### config.mk
export PLATFORM = ihp-sg13g2
export DESIGN_NAME = conversor_gray_param
export DESIGN_NICKNAME = d
export VERILOG_FILES = /design/src/rtl/conversor_gray_pkg.sv /design/src/rtl/contador_gray.sv /design/src/rtl/conversor_gray_param.sv
export SDC_FILE = /design/constraint.sdc
export NUM_CORES = 1
export LEC_CHECK = 0
export BUFFER_PORTS_ARGS = -buffer_cell sg13g2_buf_2
export CAP_MARGIN = 20
export CORE_AREA = 18 18 81 84
export CTS_CLUSTER_DIAMETER = 60
export DETAILED_ROUTE_END_ITERATION = 8
export DIE_AREA = 0 0 99 102
export HOLD_SLACK_MARGIN = 0.03
export SLEW_MARGIN = 5
export SYNTH_ARGS = -nofsm -noshare
export SYNTH_HDL_FRONTEND = slang
export SYNTH_SLANG_ARGS = --single-unit
### constraint.sdc
create_clock -name clk -period 1.9 [get_ports clk]
set_clock_uncertainty 0.1 [all_clocks]
set_input_delay 0.38 -clock clk [delete_from_list [all_inputs] [get_ports clk]]
set_output_delay 0.38 -clock clk [all_outputs]
set_load 0.01 [all_outputs]
### src/rtl/conversor_gray_pkg.sv
// conversor_gray_pkg
// Shared definitions for the binary/Gray conversion engine:
//   - operation codes carried on the 2-bit 'modo' input
//   - bin2gray / gray2bin helpers, written for the widest legal word
//     (ANCHO_MAX bits). Callers zero-extend their operand and truncate the
//     result; zero upper bits leave the low bits of both conversions unchanged.
package conversor_gray_pkg;

    localparam int unsigned ANCHO_MAX = 32;

    localparam logic [1:0] MODO_B2G    = 2'b00;
    localparam logic [1:0] MODO_G2B    = 2'b01;
    localparam logic [1:0] MODO_CONTAR = 2'b10;
    localparam logic [1:0] MODO_CARGAR = 2'b11;

    // Binary to Gray: each bit is XORed with its more significant neighbour.
    function automatic logic [ANCHO_MAX-1:0] bin2gray(input logic [ANCHO_MAX-1:0] b);
        return b ^ (b >> 1);
    endfunction

    // Gray to binary: running XOR from the MSB downwards.
    function automatic logic [ANCHO_MAX-1:0] gray2bin(input logic [ANCHO_MAX-1:0] g);
        logic [ANCHO_MAX-1:0] b;
        b = '0;
        b[ANCHO_MAX-1] = g[ANCHO_MAX-1];
        for (int i = ANCHO_MAX - 2; i >= 0; i--) begin
            b[i] = b[i+1] ^ g[i];
        end
        return b;
    endfunction

endpackage

### src/rtl/contador_gray.sv
// contador_gray
// Binary up/down counter that presents its *next* value in Gray code.
// The registered count stays binary; only the combinational look-ahead is
// converted, so the parent can register the Gray word in the same cycle the
// count advances.
//
// Ports:
//   clk                 rising-edge clock
//   reset               synchronous, active-high; clears the count
//   en                  advance (or load) the count at the next edge
//   cargar              1: next count = valor; 0: next count = count +/- 1
//   arriba              direction when not loading: 1 up, 0 down
//   valor               load value (binary)
//   cnt_gray_siguiente  Gray code of the next count
//   vuelta              next step wraps (all-ones -> 0 up, 0 -> all-ones down)
module contador_gray
    import conversor_gray_pkg::*;
#(
    parameter int unsigned ANCHO = 4
) (
    input  logic             clk,
    input  logic             reset,
    input  logic             en,
    input  logic             cargar,
    input  logic             arriba,
    input  logic [ANCHO-1:0] valor,
    output logic [ANCHO-1:0] cnt_gray_siguiente,
    output logic             vuelta
);

    localparam logic [ANCHO-1:0] TODO_UNOS = '1;
    localparam logic [ANCHO-1:0] UNO       = ANCHO'(1);

    logic [ANCHO-1:0] cnt_q;
    logic [ANCHO-1:0] cnt_d;

    always_comb begin
        cnt_d  = cnt_q;
        vuelta = 1'b0;
        if (cargar) begin
            cnt_d = valor;
        end else if (arriba) begin
            cnt_d  = cnt_q + UNO;
            // Wrap taken from the pre-update value, not from a carry-out.
            vuelta = (cnt_q == TODO_UNOS);
        end else begin
            cnt_d  = cnt_q - UNO;
            vuelta = (cnt_q == '0);
        end
    end

    assign cnt_gray_siguiente = ANCHO'(bin2gray(ANCHO_MAX'(cnt_d)));

    always_ff @(posedge clk) begin
        if (reset) begin
            cnt_q <= '0;
        end else if (en) begin
            cnt_q <= cnt_d;
        end
    end

endmodule

### src/rtl/conversor_gray_param.sv
// conversor_gray_param
// Registered binary/Gray conversion engine with an integrated Gray counter.
// One request is accepted per cycle through a valid/ready handshake and its
// result is held in a single output register until the consumer takes it.
//
// Ports:
//   clk         rising-edge clock
//   reset       synchronous, active-high
//   modo        operation: 00 B2G, 01 G2B, 10 CONTAR, 11 CARGAR
//   arriba      count direction in CONTAR (1 up, 0 down)
//   dato_in     operand word (ignored in CONTAR)
//   valido_in   request valid
//   listo_in    block can accept a request this cycle
//   dato_out    result word
//   vuelta_out  result came from a counter wrap (qualified by valido_out)
//   valido_out  result valid
//   listo_out   consumer accepts the result
module conversor_gray_param
    import conversor_gray_pkg::*;
#(
    parameter int unsigned ANCHO = 4
) (
    input  logic             clk,
    input  logic             reset,
    input  logic [1:0]       modo,
    input  logic             arriba,
    input  logic [ANCHO-1:0] dato_in,
    input  logic             valido_in,
    output logic             listo_in,
    output logic [ANCHO-1:0] dato_out,
    output logic             vuelta_out,
    output logic             valido_out,
    input  logic             listo_out
);

    logic             xfer_in;
    logic             xfer_out;

    logic             cnt_en;
    logic             cnt_cargar;
    logic [ANCHO-1:0] cnt_gray;
    logic             cnt_vuelta;

    logic [ANCHO-1:0] res_dato;
    logic             res_vuelta;

    logic [ANCHO-1:0] dato_q;
    logic             vuelta_q;
    logic             valido_q;

    // Ready whenever the output register is empty or being drained now.
    assign listo_in = !valido_q || listo_out;
    // Requests presented during reset are never accepted.
    assign xfer_in  = valido_in && listo_in && !reset;
    assign xfer_out = valido_q && listo_out;

    // Both counter modes have modo[1] set.
    assign cnt_en     = xfer_in && modo[1];
    assign cnt_cargar = (modo == MODO_CARGAR);

    contador_gray #(
        .ANCHO(ANCHO)
    ) u_contador (
        .clk                (clk),
        .reset              (reset),
        .en                 (cnt_en),
        .cargar             (cnt_cargar),
        .arriba             (arriba),
        .valor              (dato_in),
        .cnt_gray_siguiente (cnt_gray),
        .vuelta             (cnt_vuelta)
    );

    always_comb begin
        res_dato   = '0;
        res_vuelta = 1'b0;
        case (modo)
            MODO_B2G: res_dato = ANCHO'(bin2gray(ANCHO_MAX'(dato_in)));
            MODO_G2B: res_dato = ANCHO'(gray2bin(ANCHO_MAX'(dato_in)));
            MODO_CONTAR: begin
                res_dato   = cnt_gray;
                res_vuelta = cnt_vuelta;
            end
            // CARGAR: the counter look-ahead already equals Gray(dato_in).
            default: res_dato = cnt_gray;
        endcase
    end

    always_ff @(posedge clk) begin
        if (reset) begin
            dato_q   <= '0;
            vuelta_q <= 1'b0;
            valido_q <= 1'b0;
        end else if (xfer_in) begin
            // Covers the simultaneous in/out case: new result replaces old.
            dato_q   <= res_dato;
            vuelta_q <= res_vuelta;
            valido_q <= 1'b1;
        end else if (xfer_out) begin
            valido_q <= 1'b0;
        end
    end

    assign dato_out   = dato_q;
    assign vuelta_out = vuelta_q;
    assign valido_out = valido_q;

endmodule

[Word level (Yosys, flattened, before mapping)]
Index checks and enable logic that the tools add are counted.
Word-level totals
  bits in registers: 10
  output and inout bits: 7
Operators by class
  $add $sub $neg: 2
  equality and inequality tests: 4
  multiplexer cells: 8
  bitwise logic cells: 5
  reductions and logical operators: 10
Operator list (count)
  two-way mux 4 bit: 2
  case mux 4 bit (2 select lines): 1
  bitwise XOR 4 x 3 -> 4 bit: 2
  two-way mux 1 bit: 5
  adder 4 x 1 -> 4 bit (second input constant): 1
  equality test 2 bit (second input constant): 2
  equality test 4 bit (second input constant): 1
  logical AND 1 bit: 4
  zero test 4 bit: 1
  subtractor 4 x 1 -> 4 bit (second input constant): 1
  bitwise XOR 1 bit: 3
  equality test 2 x 1 -> 1 bit (second input constant): 1
  zero test 1 bit: 2
  zero test 2 bit: 1
  nonzero test 2 bit: 1
  logical OR 1 bit: 1

[Depth between registers and ports, before layout]
Gate-level depths: netlist of run 1.
  depth in word-level cells: 5
  gate-level depth with buffers: 6
  depth with buffers taken out: 5

[By module]
A second synthesis of run 1 with hierarchy kept.
Unflattened totals
  cell total of the unflattened synthesis: 90
  area, all modules: 1271.9 sq um
Modules (own cells, without submodules)
  conversor_gray_param: instances 1, cells each 45, area each 662.3 sq um
  contador_gray: instances 1, cells each 45, area each 609.6 sq um

[Least setup slack after synthesis of run 1]
Ideal clock, no wire load.
  path type: input to register
  start point: in arriba
  end point: reg dato_q[1] (netlist: dato_out[1])
  setup time: 138 ps
  data arrival time: 936 ps
  data required time: 1662 ps
  slack: 726 ps
  stages on the path: 5
  buffers on the path: 0
  cells stage by stage: or3_1 > and4_2 > nor3_1 > xnor2_1 > a221oi_1
On the way
  cells in the longest elaborated chain, start to end: 4
Ends and longest elaborated chain
  from (decl): line conversor_gray_param.sv:26  | input logic arriba,
  two-way mux 4 bit: line contador_gray.sv:42  | end else if (arriba) begin
  two-way mux 4 bit: line contador_gray.sv:40  | if (cargar) begin
  bitwise XOR 4 x 3 -> 4 bit: line conversor_gray_pkg.sv:18  | return b ^ (b >> 1);
  case mux 4 bit (2 select lines): line conversor_gray_param.sv:77  | case (modo)
  to (signal assigned): line conversor_gray_param.sv:96  | dato_q <= res_dato;
  to (decl): line conversor_gray_param.sv:47  | logic [ANCHO-1:0] dato_q;
No other way between the ends.
A chain may end at the register's enable or synchronous reset.

[Worst setup path in the final report of run 1]
  start point: in modo[1]
  end point: reg dato_q[1] (netlist: dato_out[1])
On the way
  cells in the longest elaborated chain, start to end: 4
Ends and longest elaborated chain
  from (decl): line conversor_gray_param.sv:25  | input logic [1:0] modo,
  equality test 2 bit: line conversor_gray_param.sv:59  | assign cnt_cargar = (modo == MODO_CARGAR);
  two-way mux 4 bit: line contador_gray.sv:40
  bitwise XOR 4 x 3 -> 4 bit: line conversor_gray_pkg.sv:18
  case mux 4 bit (2 select lines) (*): line conversor_gray_param.sv:77
Every way passes the cells marked *; elsewhere a longest branch is shown, timed or not.

==> qor.csv, run 1 <==
metric,value,unit
drtIter0Drc,64,
firstDrtPassIters,4,
root_buffer,buf_2,
ys.flop_type,dfrbpq_1,
vias,671,
crit_fanout,8,
coreArea,0.00401,mm²
synth_common_cells,"12 x nand2_1, 10 x dfrbpq_1, 9 x nor2_1, 8 x a21oi_1",
path_clk_slew,0.06,ns
r2r_setup_slack,0.72,ns
htreeDepth,1,
final_cells,120,
synth-seq-area-share,37.5,%
drv_fanout,0,
num_rows,17,
cts_buffer_depth,2,
num_io_pins,18,
path_class,in2reg,
tapCellCount,0,
postCtsHoldBufs,0,
endpoint_kind,flip-flop,
final_util,38.4,%
metal2_usage,8.51,%
nNetsFinal,133,
clk_latency,0.16,ns
initial_core_util,32.6,%
globalRoutemetal4Util,0,%
worst_pin_slew,0.167,ns
dieArea,0.0101,mm²
hold_viol,0,
grt.busiest_layer,Metal2,
cts_setup_buffers,0,
ys_types,26,
critPathArrivalTime,1.13,ns
hold_start,vuelta_out$_SDFFE_PP0P_,
setup_violations,0,
fp.dieW,99,µm
viasPerCell,5.59,
setup.worst_path.start_class,input pin,
dp.cells,117,
yosysMostFrequentCell,nand2_1,
crit_path_start,modo[1],
die_h,102,µm
worstReg2RegStart,u_contador.cnt_q[0]$_SDFFE_PP0P_,
track_usage,3.57,%
max_freq,822,MHz
status,completed,
n_antenna_cell,0,
post_cts_resized,0,
antenna_found_initial,0,
ys_ff_latch,10,
cts_tree,done,
synth_top_cell_by_area,dfrbpq_1,
clock-sinks,10,
slew_violations,0,
drtAntennaViolNets,0,
peakVddDrop,1.84,mV
hp-class,reg2reg,
port_buffers,17,
required,1.82,ns
grt_pass1_wl,4000,µm
grt_pass1_vias,677,
wl_per_cell,19.7,µm
layout-drive-gt1-share,20.0,%
drcViolationCount,0,
period_minus_slack,1.22,ns
netlist_area,0.00131,mm²
syn_inst,92,
grt_overflow,0,
maxCapViolations,0,
leakagePower,0.160,µW
netlist_top_cells_area,"dfrbpq_1 37%, nand2_1 6.7%, xnor2_1 6.7%",
yosys_warnings,1,
grt_max_degree,9,
period_share,64.0,%
tns,0,ns
yosysTopAreaCellShare,37.5,%
use_metal3,5.98,%
grt_setup_unrepaired,no,
slew_headroom,93.3,%
p_per_area,307,mW/mm²
wirelength,2360,µm
area_growth,17.6,%
gp_congestion,0.453,
cts_made_buffers,3,
hpwlAfterDp,1960,µm
postSynthAreaPerCell,14.2,µm²
[state kept, by name, summed over array words and instances, names as in the netlist]
| register | cells |
|---|---|
| dato_out | 4 |
| u_contador.cnt_q | 4 |
| valido_out | 1 |
| vuelta_out | 1 |
[kinds of logic (layout without fill, tap and decap cells)]
family / count (synthesis) / in the layout / share of synthesized area (%)
multiplexers: 3 / 3 / 4.16
other: 1 / 10 / 0.555
buffers and inverters: 9 / 28 / 4.72
AO/OA/AOI/OAI: 21 / 21 / 16.5
AND/OR/NAND/NOR: 38 / 38 / 25.5
XOR/XNOR: 10 / 10 / 11.1
flip-flops: 10 / 10 / 37.5
[placed cells by master, fill, tap and decap left out, drive strengths merged]
master / instances
nand2b: 2
a21oi: 8
inv: 7
and4: 1
or3: 1
a22oi: 2
and2: 3
o21ai: 7
or4: 1
buf: 21
nand2: 13
nor2: 10
and3: 1
tiehi: 10
mux2: 3
a221oi: 4
or2: 1
nand3: 1
nand4: 1
xnor2: 6
xor2: 4
nor3: 3
dfrbpq: 10
[report_power, final]
group          internal [µW]  switching, µW  total [µW]
clock network           31.4           42.5        74.0
registers                300           7.80         308
logic                   42.8           47.5        90.3
[worst max-delay path, stage by stage]
cell and delay, ns:
buf_2 0.10, nand2_1 0.12, and4_2 0.13, nor3_1 0.16, xnor2_1 0.10, a221oi_1 0.14
[path summary, 6_finish.rpt]
kind,to,cells past startpoint
worst min-delay path,vuelta_out$_SDFFE_PP0P_,2
worst max register to register,dato_out[1]$_SDFFE_PP0P_,5
worst max-delay path,dato_out[1]$_SDFFE_PP0P_,6
worst min register to register,vuelta_out$_SDFFE_PP0P_,2
[cell type report]
type                    instances  area (µm²)
fillers                       262        2470
multi-input cells              72         749
flip-flops and latches         10         490
repair buffers                 18         161
tie cells                      10        72.6
inverters                       7        38.1
clock buffers                   3        27.2
[routing by layer]
metal   wire length, µm  vias to the layer above
Metal4               19                        0
Metal1                -                      370
Metal3             1090                        6
Metal2             1250                      295
Metal5                0                        -
[stage by stage]
stage	hold slack (ns)	setup slack, ns	cell area, µm²	total power [µW]
after floorplan	0.206	0.726	1370	373
after global placement	0.200	0.545	1510	401
after detailed placement	0.197	0.514	1510	403
after CTS	0.214	0.685	1540	476
after global routing	0.239	0.611	1540	498
final	0.210	0.684	1540	472
Power figures use the tool's default switching activity.
==> run 2, diff against run 1 <==
- clock period: 1.9 -> 1 ns (I/O delays scaled with it)
==> qor.csv, run 2 (synthesized netlist as in run 1, its figures left out) <==
metric,value,unit
status,finished with violations,
violations,negative setup slack,
slowest_delay,0.22,ns
num_io_pins,18,
viasPerCell,5.08,
wl_metal3,1170,µm
final_cells,147,
area_growth,36.1,%
cell_internal_pwr,747,µW
clock-sinks,10,
postCtsHoldBufs,0,
crit_chain,buf_1 -> xnor2_1 -> xnor2_1 -> a21oi_2 -> xnor2_1 -> a221oi_1,
power,972,µW
maxCapViolations,0,
critPathArrivalTime,1.05,ns
cts_buffer_depth,2,
hold_viol,0,
grt_pass1_vias,768,
dp.cells,140,
comb_power_share,22.2,%
cp_top_family,XOR/XNOR gates,
htreeDepth,1,
track_usage,3.95,%
slew_violations,0,
antenna_found_initial,0,
drtAntennaViolNets,0,
coreArea,0.00401,mm²
drv_fanout,0,
n_antenna_cell,0,
initial_core_util,32.6,%
required,0.93,ns
max_freq,899,MHz
vias,747,
setup.worst_path.start_class,flip-flop,
wl_metal2,1570,µm
firstDrtPassIters,4,
root_buffer,buf_2,
layout-drive-gt1-share,24.5,%
switching_power,224,µW
worst_slack,-0.112,ns
crit_fanout,5,
fp.dieW,99,µm
slew_headroom,93.7,%
switching_share,23.1,%
endpoint_kind,flip-flop,
wl_metal4,28,µm
power_frac_clock,17.9,%
grt_overflow,0,
grt_pass1_wl,4380,µm
setup_violations,8,
wl_per_cell,18.8,µm
num_rows,17,
grt_setup_unrepaired,yes,
cp_slowest_cell,dfrbpq_2,
cts_made_buffers,3,
dieArea,0.0101,mm²
die_h,102,µm
drtIter0Drc,99,
drcViolationCount,0,
worst_pin_slew,0.159,ns
power_frac_seq,59.9,%
port_buffers,17,
hpwlAfterDp,2200,µm
path_clk_slew,0.07,ns
cp_num_buf_inv,1,
peakVddDrop,4.40,mV
tapCellCount,0,
timing.critical_path.mode_cell,xnor2_1,
nNetsFinal,159,
path_class,reg2reg,
leakagePower,0.142,µW
gp_congestion,0.450,
grt_max_degree,8,
cts_tree,done,
p_per_area,546,mW/mm²
period_minus_slack,1.11,ns
hp-class,in2reg,
clk_latency,0.18,ns
final_cell_mix,"24 x buf_2, 24 x buf_1, 11 x nand2_1",
period_share,111,%
finalHoldWorstSlack,0.0949,ns
wirelength,2760,µm
## run 2: cell types whose count changed in the layout (fill, tap and decap cells not counted), moves of 2 or more
| cell | before | now |
|---|---|---|
| nor3_1 | 3 | 1 |
| buf_1 | 1 | 24 |
| a21oi_1 | 8 | 5 |
| a21oi_2 | 0 | 3 |
| nor3_2 | 0 | 2 |
| dfrbpq_1 | 10 | 8 |
| dfrbpq_2 | 0 | 2 |
| buf_2 | 20 | 24 |
## run 2: routing by layer
layer,part of all wire (%),global-route usage (%),up-vias
Metal1,-,-,423
Metal2,57,9.92,316
Metal3,42,6.24,8
Metal4,1.0,0,0
Metal5,0,0,-
## run 2: layout make-up
class | count | area [µm²]
inverter | 7 | 38.1
clock buffer | 4 | 34.5
timing repair buffer | 44 | 357
sequential | 10 | 494
fill | 273 | 2230
tie | 10 | 72.6
multi-input combinational | 72 | 784
## run 2: worst paths after layout
check                                        start                                to  slack [ns]  cells past startpoint
setup / recovery  u_contador.cnt_q[1]$_SDFFE_PP0P_          dato_out[1]$_SDFFE_PP0P_       -0.11                      6
hold / removal                               reset  u_contador.cnt_q[1]$_SDFFE_PP0P_        0.09                      2
setup reg to reg  u_contador.cnt_q[1]$_SDFFE_PP0P_          dato_out[1]$_SDFFE_PP0P_       -0.11                      6
hold reg to reg            vuelta_out$_SDFFE_PP0P_           vuelta_out$_SDFFE_PP0P_        0.21                      2
## run 2: metrics by stage
step | setup WS [ns] | cell area (µm²) | setup TNS [ns] | utilization [%]
after floorplan | -0.00630 | 1380 | -0.00630 | -
after global placement | -0.149 | 1690 | -0.826 | 42.2
after detailed placement | -0.159 | 1690 | -1.04 | 42.2
after CTS | -0.0865 | 1740 | -0.302 | 43.3
after global routing | -0.191 | 1780 | -1.15 | 44.4
final | -0.112 | 1780 | -0.560 | 44.4
## run 2: power by group through the flow
stage,Clock (µW),Sequential (µW),Combinational (µW)
after floorplan,0,596,117
after global placement,0,592,200
after detailed placement,0,593,203
after CTS,176,582,207
after global routing,208,582,240
final,174,582,216
## run 2: worst register-to-register path, stage by stage, from the launching register on
cell and delay, ns:
dfrbpq_2 0.22, buf_1 0.09, xnor2_1 0.10, xnor2_1 0.12, a21oi_2 0.11, xnor2_1 0.11, a221oi_1 0.12
## run 2: what timing repair did
| action | 4_1_cts | 5_1_grt |
|---|---|---|
| setup endpoints to repair | 8 | 9 |
| resized for setup | 2 | 5 |
| setup buffers | 0 | 3 |
| pin swaps | 8 | 5 |
==> run 3, diff against run 2 <==
- CTS_BUF_LIST: unset -> sg13g2_buf_16
- REMOVE_ABC_BUFFERS: unset -> 1
==> qor.csv, run 3 (synthesized netlist as in run 1, its figures left out) <==
metric,value,unit
die_h,102,µm
grt.busiest_layer,Metal2,
dpl_cell_area,0.00166,mm²
crit_fanout,4,
clk_latency,0.12,ns
cts_buffer_depth,2,
setup.worst_path.start_class,flip-flop,
slew_headroom,93.5,%
drtIter0Drc,49,
cts_tree,done,
nNetsFinal,156,
metal2_usage,11.2,%
track_usage,4.18,%
dieArea,0.0101,mm²
drcViolationCount,0,
period_minus_slack,1.12,ns
grt_setup_unrepaired,yes,
finalHoldWorstSlack,0.169,ns
tns,-0.459,ns
num_rows,17,
hold_viol,0,
wirelength,2800,µm
max_freq,890,MHz
use_metal3,6.02,%
antenna_found_initial,0,
worst_pin_slew,0.164,ns
drtAntennaViolNets,0,
drv_fanout,0,
port_buffers,17,
coreArea,0.00401,mm²
vias,741,
hpwlAfterDp,2280,µm
num_io_pins,18,
final_area,0.00191,mm²
status,finished with violations,
slew_violations,0,
path_clk_slew,0.02,ns
grt_max_degree,8,
maxCapViolations,0,
required,0.87,ns
firstDrtPassIters,4,
viasPerCell,5.18,
clock-sinks,10,
leakagePower,0.141,µW
grt_pass1_vias,796,
htreeDepth,1,
tapCellCount,0,
root_buffer,buf_16,
path_class,reg2reg,
p_per_area,723,mW/mm²
period_share,112,%
wl_per_cell,19.6,µm
cts_made_buffers,3,
initial_core_util,32.6,%
peakVddDrop,3.35,mV
setup_violations,7,
final_common_cell,buf_2,
grt_pass1_wl,4690,µm
grt_overflow,0,
globalRoutemetal4Util,0,%
final_cell_mix,"22 x buf_2, 17 x buf_1, 10 x nand2_1, 10 x tiehi",
violations,negative setup slack,
gp_congestion,0.446,
dpl_worst_slack,-0.190,ns
area_growth,45.9,%
layout-drive-gt1-share,29.4,%
hp-class,in2reg,
worst_slack,-0.123,ns
endpoint_kind,flip-flop,
n_antenna_cell,0,
critPathArrivalTime,0.99,ns
fp.dieW,99,µm
[run 3: power breakdown]
part           internal, µW  total (µW)  switching, µW
sequential              576         589           12.3
clock                   436         563            127
combinational           114         228            114
[run 3: cell type report]
type                    instances  area [µm²]
fillers                       254        2100
multi-input cells              72         798
flip-flops and latches         10         494
repair buffers                 41         370
clock buffers                   3         136
tie cells                      10        72.6
inverters                       7        38.1
[run 3: per-stage QoR]
| step | power, µW | instances | utilization [%] |
|---|---|---|---|
| CTS | 1370 | 140 | 45.6 |
| floorplan | 703 | 99 | - |
| detailed placement | 791 | 137 | 41.5 |
| finish | 1380 | 143 | 47.6 |
| global placement | 786 | 137 | 41.5 |
| global route | 1440 | 143 | 47.6 |
[run 3: routing by layer]
layer   share of wire (%)  wire [µm]
Metal3                 40       1120
Metal4                1.7         47
Metal2                 58       1630
Metal5                  0          0
[run 3: path summary, 6_finish.rpt]
check / start / endpoint / slack [ns] / cells past startpoint
max reg2reg: u_contador.cnt_q[0]$_SDFFE_PP0P_ / dato_out[1]$_SDFFE_PP0P_ / -0.12 / 5
min reg2reg: vuelta_out$_SDFFE_PP0P_ / vuelta_out$_SDFFE_PP0P_ / 0.22 / 2
min: valido_in / valido_out$_SDFFE_PP0P_ / 0.17 / 3
max: u_contador.cnt_q[0]$_SDFFE_PP0P_ / dato_out[1]$_SDFFE_PP0P_ / -0.12 / 5
[run 3: worst max-delay path: stages, from the launching register on]
cell and delay (ns):
dfrbpq_2 0.18, or3_1 0.16, a221oi_1 0.18, nor3_2 0.09, xnor2_1 0.11, a221oi_1 0.15
[run 3: what timing repair did]
item	CTS	global route
hold buffers	0	0
pin swaps	10	7
setup buffers	1	4
endpoints found under the setup margin	8	9
gates resized for setup	6	10
